**src/rtl/fp_line_quantizer.sv**
```systemverilog
// Serial FP32 line quantizer: converts each lane of a packed FP32 line to a signed
// fixed-point integer scaled by 2^StepSizeExp. Optional macro: QUANT_ROUND_NEAREST_EN.
module fp_line_quantizer #(
  parameter int L2WIDTH   = 512,
  parameter int WWIDTH    = 32,
  parameter int EXPLENGTH = 8,
  parameter int QWIDTH    = 16,
  parameter int LANES     = L2WIDTH / WWIDTH
) (
  input  logic                        clk,
  input  logic                        rst_n,
  input  logic                        in_valid,
  output logic                        in_ready,
  input  logic [L2WIDTH-1:0]          in_line,
  input  logic [EXPLENGTH-1:0]        StepSizeExp,
  output logic                        out_valid,
  input  logic                        out_ready,
  output logic [LANES*QWIDTH-1:0]     out_line,
  output logic                        out_sat
);

  localparam int CW  = (LANES > 1) ? $clog2(LANES) : 1;
  localparam int SHW = ((EXPLENGTH > 8) ? EXPLENGTH : 8) + 2;
  localparam int MW  = 25;

  localparam logic [1:0] IDLE    = 2'd0;
  localparam logic [1:0] CONVERT = 2'd1;
  localparam logic [1:0] HOLD    = 2'd2;

  localparam logic [MW-1:0]     POS_LIM = MW'((1 << (QWIDTH - 1)) - 1);
  localparam logic [MW-1:0]     NEG_LIM = MW'(1 << (QWIDTH - 1));
  localparam logic [QWIDTH-1:0] QPOS    = {1'b0, {(QWIDTH-1){1'b1}}};
  localparam logic [QWIDTH-1:0] QNEG    = {1'b1, {(QWIDTH-1){1'b0}}};

  // Returns {sat, q} for one FP32 word at the given step exponent.
  function automatic logic [QWIDTH:0] quant_lane(input logic [31:0] w,
                                                 input logic signed [EXPLENGTH-1:0] step);
    logic                  s;
    logic [7:0]            e;
    logic [23:0]           sig;
    logic signed [SHW-1:0] sh;
    logic [MW-1:0]         mag;
    logic [MW-1:0]         negm;
    logic                  big;
    logic                  sat;
    logic [QWIDTH-1:0]     q;
    s    = w[31];
    e    = w[30:23];
    sig  = {1'b1, w[22:0]};
    sh   = $signed(SHW'(e)) - $signed(SHW'(127)) - SHW'(step);
    mag  = '0;
    big  = 1'b0;
    sat  = 1'b0;
    q    = '0;
    negm = '0;
    // Any shift beyond the mantissa width already exceeds every supported QWIDTH.
    if (sh > 23) begin
      big = 1'b1;
    end else if (sh >= 0) begin
      mag = MW'(sig >> (5'd23 - 5'(sh)));
`ifdef QUANT_ROUND_NEAREST_EN
      if (sh < 23) mag = mag + MW'(sig[5'd22 - 5'(sh)]);
`endif
    end
`ifdef QUANT_ROUND_NEAREST_EN
    else if (sh == -1) begin
      mag = MW'(1);
    end
`endif
    if (e == 8'd0) begin
      q   = '0;
      sat = 1'b0;
    end else if (e == 8'hFF) begin
      q   = s ? QNEG : QPOS;
      sat = 1'b1;
    end else if (s) begin
      if (big || (mag > NEG_LIM)) begin
        q   = QNEG;
        sat = 1'b1;
      end else begin
        negm = -mag;
        q    = negm[QWIDTH-1:0];
      end
    end else begin
      if (big || (mag > POS_LIM)) begin
        q   = QPOS;
        sat = 1'b1;
      end else begin
        q = mag[QWIDTH-1:0];
      end
    end
    return {sat, q};
  endfunction

  logic [1:0]                  state;
  logic [CW-1:0]               cnt;
  logic [L2WIDTH-1:0]          line_p0;
  logic signed [EXPLENGTH-1:0] step_p0;
  logic [WWIDTH-1:0]           word_p0;
  logic [QWIDTH:0]             lane_res;

  assign in_ready  = (state == IDLE);
  assign out_valid = (state == HOLD);
  assign word_p0   = line_p0[cnt*WWIDTH +: WWIDTH];
  assign lane_res  = quant_lane(word_p0, step_p0);

  // Stage p0: captured line and step, held while lanes are converted.
  always_ff @(posedge clk) begin
    if ((state == IDLE) && in_valid) begin
      line_p0 <= in_line;
      step_p0 <= StepSizeExp;
    end
  end

  // Lane conversion writes straight into the output register.
  always_ff @(posedge clk or negedge rst_n) begin
    if (!rst_n) begin
      state    <= IDLE;
      cnt      <= '0;
      out_line <= '0;
      out_sat  <= 1'b0;
    end else begin
      case (state)
        IDLE: begin
          if (in_valid) begin
            state   <= CONVERT;
            cnt     <= '0;
            out_sat <= 1'b0;
          end
        end
        CONVERT: begin
          out_line[cnt*QWIDTH +: QWIDTH] <= lane_res[QWIDTH-1:0];
          out_sat <= out_sat | lane_res[QWIDTH];
          if (cnt == CW'(LANES - 1)) state <= HOLD;
          else cnt <= cnt + 1'b1;
        end
        HOLD: begin
          if (out_ready) state <= IDLE;
        end
        default: state <= IDLE;
      endcase
    end
  end

endmodule
```
**config.mk**
```make
export PLATFORM = asap7
export DESIGN_NAME = fp_line_quantizer
export DESIGN_NICKNAME = d
export VERILOG_FILES = /design/src/rtl/fp_line_quantizer.sv
export SDC_FILE = /design/constraint.sdc
export NUM_CORES = 1
export LEC_CHECK = 0
export ABC_AREA = 1
export BUFFER_PORTS_ARGS = -buffer_cell BUFx2_ASAP7_75t_R
export CELL_PAD_IN_SITES_DETAIL_PLACEMENT = 0
export CELL_PAD_IN_SITES_GLOBAL_PLACEMENT = 1
export CORE_UTILIZATION = 38
export CORNER = WC
export CTS_CLUSTER_SIZE = 12
export DETAILED_ROUTE_END_ITERATION = 10
export MAX_ROUTING_LAYER = M5
export PLACE_DENSITY_LB_ADDON = 0.1
export SYNTH_ARGS = -nofsm -noshare
export SYNTH_HDL_FRONTEND = slang
export SYNTH_SLANG_ARGS = --single-unit
```
**constraint.sdc**
```tcl
# times in ps, capacitances in fF
create_clock -name clk -period 2110 [get_ports clk]
set_input_delay 211 -clock clk [delete_from_list [all_inputs] [get_ports clk]]
set_output_delay 211 -clock clk [all_outputs]
set_load 1 [all_outputs]
```
==> results.yml, run 1 <==
drt:
  wire_per_inst_um: 3.04
  vias: 39500
  ant_nets: 0
  firstDrtPassIters: 4
  drt-total-wl_um: 16700
  route.detailed.drc: 0
  dr.first_iter.drc_count: 880
  vias_per_cell: 7.21
sta:
  max_slew_margin_pct: 8.58
  finalMaxSlewViolations: 0
  holdWs_ps: 78.9
  rsz0062_at_grt: "false"
  setup_violations: 0
  fin_crit_ps: 1851
  skew_ps: 19.0
  finalHoldViolations: 0
  worstMarginPinSlew_ps: 293
  setup_tns_ps: 0
  clock.fmax_mhz: 540
  fin_crit_sh_pct: 87.7
critical_path:
  cp_slowest_stage_delay_ps: 143
  ff2ff_setup_slack_ps: 259
  cp-end-kind: "flip-flop"
  start_kind: "flip-flop"
  r2r-end: "out_line[144]"
  crit_fanout: 21
  ff2ff_path_depth: 32
  critPathRequiredTime_ps: 2215
  arrival_ps: 1956
  worstSetupPathType: "reg2reg"
  slowest_stage: "INVx1"
  worstReg2RegStart: "cnt[2]"
synthesis:
  synth_cell_type_count: 44
  syn_area_um2: 559
  synth_ff_type: "DFFHQNx1"
  synth-seq-area-share_pct: 44.9
  yosysWarnings: 1
  async_flop_share_pct: 33.6
  avgSynthCellArea_um2: 0.133
  synth.top_cell.area_share_pct: 27.1
  synth_top_area_cell: "DFFHQNx1"
  syn_inst: 4203
  synth_seq_cells: 783
  synthTopCellsByArea: "DFFHQNx1, DFFASRHQNx1, NOR2x1"
global_route:
  overflow: 0
  grt_pass1_wl_um: 23400
  grt_util_m3_pct: 23.0
  globalRoutem2Util_pct: 28.6
  grtUsagem4_pct: 4.65
  globalRoute.busiestLayer: "M2"
  grt_max_degree: 87
  grt_pass1_vias: 35400
  grt_util_all_layers_pct: 15.7
cts:
  clockBufferDepth: 3
  cts_resized: 0
  hold_buffers: 0
  cts_tree: "built"
  cts_sinks: 783
  path_clk_slew_ps: 18
  clock_latency_ps: 157
  cts_buffers: 75
  ctsRootBufferMaster: "BUFx8"
  post_cts.repair.setup_buffers: 0
  cts_htree_levels: 3
place:
  post-dp-hpwl_um: 12600
  post-place-cells: 5386
  io_buffers: 782
  routabilityCongestion: 0.622
floorplan:
  fp.dieH_um: 40.4
  start_util_pct: 38.3
  die_area_um2: 1630
  ioPinCount: 783
  core_um2: 1460
  die_w_um: 40.4
  rows: 141
min_path:
  hold_class: "in2async"
layout:
  fin_cells: 5480
  drive_gt1_share_pct: 22.7
  area_growth_syn_to_layout_pct: 16.2
  final_nets: 5638
  diodes: 0
run_status:
  outcome: "finished, final reports clean"
run:
  max_cap_viol_count: 0
==> registers in the layout, indices dropped and copies added (netlist names) <==
name / count
state: 2
step_p0: 8
line_p0: 512
out_sat: 1
out_line: 256
cnt: 4
==> cell families (layout without fill, tap and decap cells) <==
| group | Yosys count | count (layout) | synth area share [%] |
|---|---|---|---|
| compound gates | 1358 | 1358 | 26.0 |
| xor+xnor | 22 | 22 | 0.631 |
| fa+ha+maj | 4 | 4 | 0.133 |
| buf+inv | 817 | 1479 | 8.16 |
| flops | 783 | 783 | 44.9 |
| other cells | 1 | 263 | 0.00782 |
| simple gates | 1218 | 1218 | 20.1 |
==> cell usage in the layout, fill, tap and decap left out, types with 61 or more instances in the layout <==
cell type	netlist	final
BUFx2	254	825
OAI21x1	226	226
TIEHIx1	1	263
AO21x1	611	611
AOI21x1	233	233
NOR2x1	846	846
NAND2x1	211	211
DFFHQNx1	520	520
DFFASRHQNx1	263	263
INVx1	528	523
OA21x2	70	70
AOI22x1	97	97
BUFx16f	0	68
OA22x2	61	61
==> final cells by class <==
type | instances | area (um2)
flip-flops and latches | 783 | 251
well taps | 353 | 10.3
repair buffers | 849 | 63.7
inverters | 537 | 23.8
fillers | 7947 | 810
clock inverters | 6 | 2.60
tie cells | 263 | 11.5
clock buffers | 87 | 24.1
multi-input cells | 2602 | 263
==> layer usage <==
metal	wire length [um]	vias to the layer above
M1	-	15100
M2	6840	21900
M3	7540	2003
M4	1550	561
M5	726	0
M6	0	0
M7	0	-
==> worst max path at each step <==
stage | startpoint | endpoint | cells after the start
final | cnt[2] | out_line[144] | 32
after global routing | cnt[2] | out_line[144] | 32
after CTS | cnt[2] | out_line[144] | 32
after detailed placement | cnt[2] | out_line[144] | 32
after global placement | cnt[2] | out_line[144] | 32
after floorplan | cnt[0] | out_line[107] | 35
==> through the flow <==
step           area [um2]  setup slack, ps  util (%)
3_3_place_gp          623              278      42.7
3_5_place_dp          623              252      42.7
4_1_cts               649              245      44.5
5_1_grt               650              158      44.5
6_report              650              259      44.5
2_1_floorplan         571              627         -
==> Yosys cell counts, types with 47 or more instances <==
master,instances
NOR2x1,846
AO21x1,611
INVx1,528
DFFHQNx1,520
DFFASRHQNx1,263
BUFx2,254
AOI21x1,233
OAI21x1,226
NAND2x1,211
AOI22x1,97
OA21x2,70
OA22x2,61
OAI22x1,47
==> worst max-delay path: cells and delay by family, from the launching register on <==
family / cells / cell delay, ps
AO/OA/AOI/OAI: 12 / 509
AND/OR/NAND/NOR: 12 / 494
buffers and inverters: 6 / 428
adder cells (fa/ha/maj): 2 / 219
flip-flops: 1 / 139
Power of run 1 is left out: the tool's default activity adds up to more than one toggle a clock period on the data nets, which glitch-free logic cannot reach.
==> inputs of run 2 (changes only) <==
- ABC_AREA: 1 -> default
==> results.yml, run 2 <==
sta:
  holdWs_ps: 83.5
  finalHoldViolations: 0
  fin_crit_ps: 1777
  worstMarginPinSlew_ps: 277
  rsz0062_at_grt: "false"
  fin_crit_sh_pct: 84.2
  setup_tns_ps: 0
  max_slew_margin_pct: 13.4
  finalMaxSlewViolations: 0
  skew_ps: 21.0
  setup_violations: 0
  clock.fmax_mhz: 563
drt:
  vias_per_cell: 7.62
  wire_per_inst_um: 3.29
  firstDrtPassIters: 4
  route.detailed.drc: 0
  dr.first_iter.drc_count: 1135
  vias: 39800
  ant_nets: 0
  drt-total-wl_um: 17200
cts:
  cts_resized: 0
  post_cts.repair.setup_buffers: 0
  clock_latency_ps: 159
  cts_tree: "built"
  path_clk_slew_ps: 19
  cts_buffers: 75
  hold_buffers: 0
  cts_htree_levels: 3
  clockBufferDepth: 3
  cts_sinks: 783
  ctsRootBufferMaster: "BUFx8"
critical_path:
  ff2ff_setup_slack_ps: 333
  crit_fanout: 41
  critPathRequiredTime_ps: 2216
  cp-end-kind: "flip-flop"
  start_kind: "flip-flop"
  worstSetupPathType: "reg2reg"
  arrival_ps: 1882
global_route:
  grt_pass1_vias: 34900
  grt_max_degree: 96
  grt_util_all_layers_pct: 16.3
  overflow: 0
  grt_pass1_wl_um: 23700
place:
  post-dp-hpwl_um: 13000
  routabilityCongestion: 0.636
  io_buffers: 782
layout:
  final_common_cell: "BUFx2"
  fillers: 7678
  diodes: 0
  top_regs: "line_p0 x512, out_line x256, step_p0 x8"
  final_nets: 5382
  area_growth_syn_to_layout_pct: 16.1
  drive_gt1_share_pct: 28.8
  largest_reg_flops: 512
  layout_common_cells: "BUFx2, AO21x1, NOR2x1, DFFHQNx1, INVx1"
  regMostFlops: "line_p0"
synthesis:
  synth_cell_type_count: 50
  synth_top_area_cell: "DFFHQNx1"
  avgSynthCellArea_um2: 0.137
  synth_ff_type: "DFFHQNx1"
  synthTopCellsByArea: "DFFHQNx1, DFFASRHQNx1, AO21x1"
  async_flop_share_pct: 33.6
  synth-seq-area-share_pct: 46.1
  synth_seq_cells: 783
  syn_inst: 3978
  syn_area_um2: 545
  synth.top_cell.area_share_pct: 27.8
  yosysWarnings: 1
  yosys-top-cells-count: "AO21x1, NOR2x1, DFFHQNx1"
  yosysMostFrequentCell: "AO21x1"
run:
  max_cap_viol_count: 0
floorplan:
  ioPinCount: 783
  die_area_um2: 1590
  core_um2: 1420
  die_w_um: 39.9
  rows: 139
  start_util_pct: 38.4
  fp.dieH_um: 39.9
min_path:
  hold_class: "reg2reg"
run_status:
  outcome: "finished, final reports clean"
run 2: changes by cell type after synthesis, sizes merged, moves of 68 or more:
cell   change
AO21     +100
AOI22     -90
OAI21    -204
AND2     +104
OAI22    +137
OA211    +156
INV      -144
OR3       +93
NAND2     -68
NOR2     -241
AOI21    -204
run 2: worst paths after layout:
| check | start | to | cells after the start |
|---|---|---|---|
| worst min register to register | out_line[196] | out_line[196] | 1 |
| worst max-delay path | cnt[1] | out_line[242] | 25 |
| min in group asynchronous | rst_n | out_line[185] | 1 |
| max in group asynchronous | rst_n | out_line[112] | 3 |
| worst min-delay path | out_line[196] | out_line[196] | 1 |
| worst max register to register | cnt[1] | out_line[242] | 25 |
run 2: kinds of logic (layout without fill, tap and decap cells):
kind of cell | count (synthesis) | after routing | synth area share [%]
fa+ha+maj | 5 | 5 | 0.161
xor+xnor | 20 | 20 | 0.594
simple gates | 1201 | 1201 | 19.9
flops | 783 | 783 | 46.1
buf+inv | 705 | 1341 | 7.70
compound gates | 1263 | 1263 | 25.6
other cells | 1 | 263 | 0.00803
run 2: area by class of cell:
type / count / area, um2 / area share [%]
well taps: 348 / 10.1 / 1.60
clock inverters: 8 / 3.44 / 0.544
flip-flops and latches: 783 / 251 / 39.7
clock buffers: 90 / 23.8 / 3.77
tie cells: 263 / 11.5 / 1.82
multi-input cells: 2489 / 252 / 39.8
inverters: 393 / 17.4 / 2.74
repair buffers: 850 / 63.3 / 10.0
run 2: critical path, cell delays in order (launching register included):
cell,delay [ps]
DFFASRHQNx1,110
BUFx2,140
NAND2x1,29
OA211x2,63
OA21x2,38
AO221x1,96
XOR2x2,79
FAx1,64
INVx1,34
AOI211x1,29
OR3x1,57
AO221x2,65
AOI21x1,37
NAND2x1,22
MAJx2,46
MAJx2,45
FAx1,187
AO221x1,69
AOI21x1,54
AND2x2,94
AND5x1,77
AND4x1,56
OR2x2,48
AOI211x1,28
BUFx2,81
OAI22x1,44
run 2: metal layers:
layer  vias to the layer above  wire length [um]  share of wire, %  global-route usage (%)
M1                       14900                 -                 -                       -
M2                       22200              6930                40                    30.0
M3                        2257              7800                45                    24.0
M4                         529              1790                10                    4.69
M5                           0               694               4.0                    2.96
M6                           0                 0                 0                       -
M7                           -                 0                 0                       -
run 2: metrics by stage:
stage	area, um2	setup WS, ps	utilization (%)	cells
after floorplan	556	693	-	4240
after global placement	605	383	42.7	5126
after detailed placement	605	359	42.7	5126
after CTS	633	346	44.6	5224
after global routing	633	275	44.6	5224
final	633	333	44.6	5224
Power of run 2 is left out for the same reason.
==> inputs of run 3 (changes only) <==
- ABC_AREA: default -> 1
- clock period: 2110 -> 1730 ps (I/O delays scaled with it)
==> results.yml, run 3 (same netlist as run 1, synthesis figures left out) <==
critical_path:
  timing.critical_path.mode_cell: "OAI21x1"
  worstSetupPathType: "reg2reg"
  slowest_stage: "FAx1"
  critPathRequiredTime_ps: 1838
  start_kind: "flip-flop"
  cp-end-kind: "flip-flop"
  cp_slowest_stage_delay_ps: 116
  crit_fanout: 32
  ff2ff_setup_slack_ps: 97
  cp.buffers_inverters: 5
  arrival_ps: 1741
  path_delay_family: "simple AND/OR/NAND/NOR gates"
sta:
  skew_ps: 20.7
  finalHoldViolations: 0
  finalMaxSlewViolations: 0
  holdWs_ps: 34.5
  clock.fmax_mhz: 612
  max_slew_margin_pct: 6.90
  worstMarginPinSlew_ps: 298
  rsz0062_at_grt: "false"
  setup_violations: 0
  setup_tns_ps: 0
  fin_crit_ps: 1633
  fin_crit_sh_pct: 94.4
place:
  post-dp-hpwl_um: 12800
  routabilityCongestion: 0.638
  io_buffers: 782
layout:
  area_growth_syn_to_layout_pct: 16.5
  final_common_cell: "BUFx2"
  final_nets: 5662
  drive_gt1_share_pct: 23.1
  diodes: 0
  layout_common_cells: "BUFx2, NOR2x1, AO21x1, INVx1, DFFHQNx1"
  top_regs: "line_p0 x512, out_line x256, step_p0 x8"
  largest_reg_flops: 512
  regMostFlops: "line_p0"
floorplan:
  start_util_pct: 38.3
  die_w_um: 40.4
  ioPinCount: 783
  die_area_um2: 1630
  core_um2: 1460
  rows: 141
  fp.dieH_um: 40.4
drt:
  route.detailed.drc: 0
  ant_nets: 0
  vias: 39500
  vias_per_cell: 7.17
  dr.first_iter.drc_count: 774
  drt-total-wl_um: 16800
  firstDrtPassIters: 4
  wire_per_inst_um: 3.05
cts:
  path_clk_slew_ps: 19
  ctsRootBufferMaster: "BUFx8"
  clockBufferDepth: 3
  cts_tree: "built"
  clock_latency_ps: 156
  hold_buffers: 0
  cts_sinks: 783
  cts_buffers: 75
  cts_htree_levels: 3
global_route:
  grt_max_degree: 96
  grt_pass1_vias: 35300
  overflow: 0
  grt_util_all_layers_pct: 15.8
  grt_pass1_wl_um: 23500
run_status:
  outcome: "finished, final reports clean"
min_path:
  hold_class: "in2async"
run:
  max_cap_viol_count: 0
==> run 3: cell count changes in the layout (fill, tap and decap cells not counted), sizes merged, moves of 100 or more <==
cell,delta
OAI22,-137
INV,+144
AOI21,+204
NOR2,+241
OAI21,+204
AO21,-100
AND2,-104
OA211,-156
==> run 3: through the flow <==
step	utilization [%]	std cells	setup WS (ps)	cell area, um2
2_1_floorplan	-	4465	247	571
3_3_place_gp	42.7	5398	75.0	624
3_5_place_dp	42.7	5398	63.1	624
4_1_cts	44.6	5498	55.9	651
5_1_grt	44.7	5511	24.3	652
6_report	44.7	5511	97.2	652
==> run 3: what timing repair did <==
action	CTS	global route
setup buffers	0	13
setup endpoints to repair	0	33
gates resized for setup	0	1
==> run 3: path summary, 6_finish.rpt <==
| kind | endpoint | cells past startpoint | from |
|---|---|---|---|
| worst max-delay path | out_line[144] | 34 | cnt[0] |
| worst min-delay path | out_line[188] | 1 | rst_n |
| worst max register to register | out_line[144] | 34 | cnt[0] |
| worst min register to register | out_line[118] | 2 | out_line[118] |
| max in group asynchronous | out_line[237] | 3 | rst_n |
| min in group clk | line_p0[416] | 2 | in_line[416] |
==> run 3: metal layers <==
layer / global-route usage, % / wire length (um) / share of wire (%)
M2: 28.3 / 6830 / 41
M3: 23.2 / 7570 / 45
M4: 5.06 / 1640 / 9.7
M5: 3.12 / 764 / 4.5
M6: - / 0 / 0
M7: - / 0 / 0
==> run 3: layout make-up <==
type                       count  area [um2]
fill                        7936         808
multi-input combinational   2602         263
sequential                   783         251
timing repair buffer         873        65.2
clock buffer                  94        24.7
inverter                     537        23.8
tie                          263        11.5
tap                          353        10.3
clock inverter                 6        2.30
==> run 3: worst register-to-register path, delay by kind of cell, from the launching register on <==
kind / cells / stage delay, ps
AO/OA/AOI/OAI: 13 / 492
adder cells (fa/ha/maj): 2 / 172
buffers and inverters: 5 / 287
flip-flops: 1 / 112
AND/OR/NAND/NOR: 14 / 525
Power of run 3 is left out for the same reason.
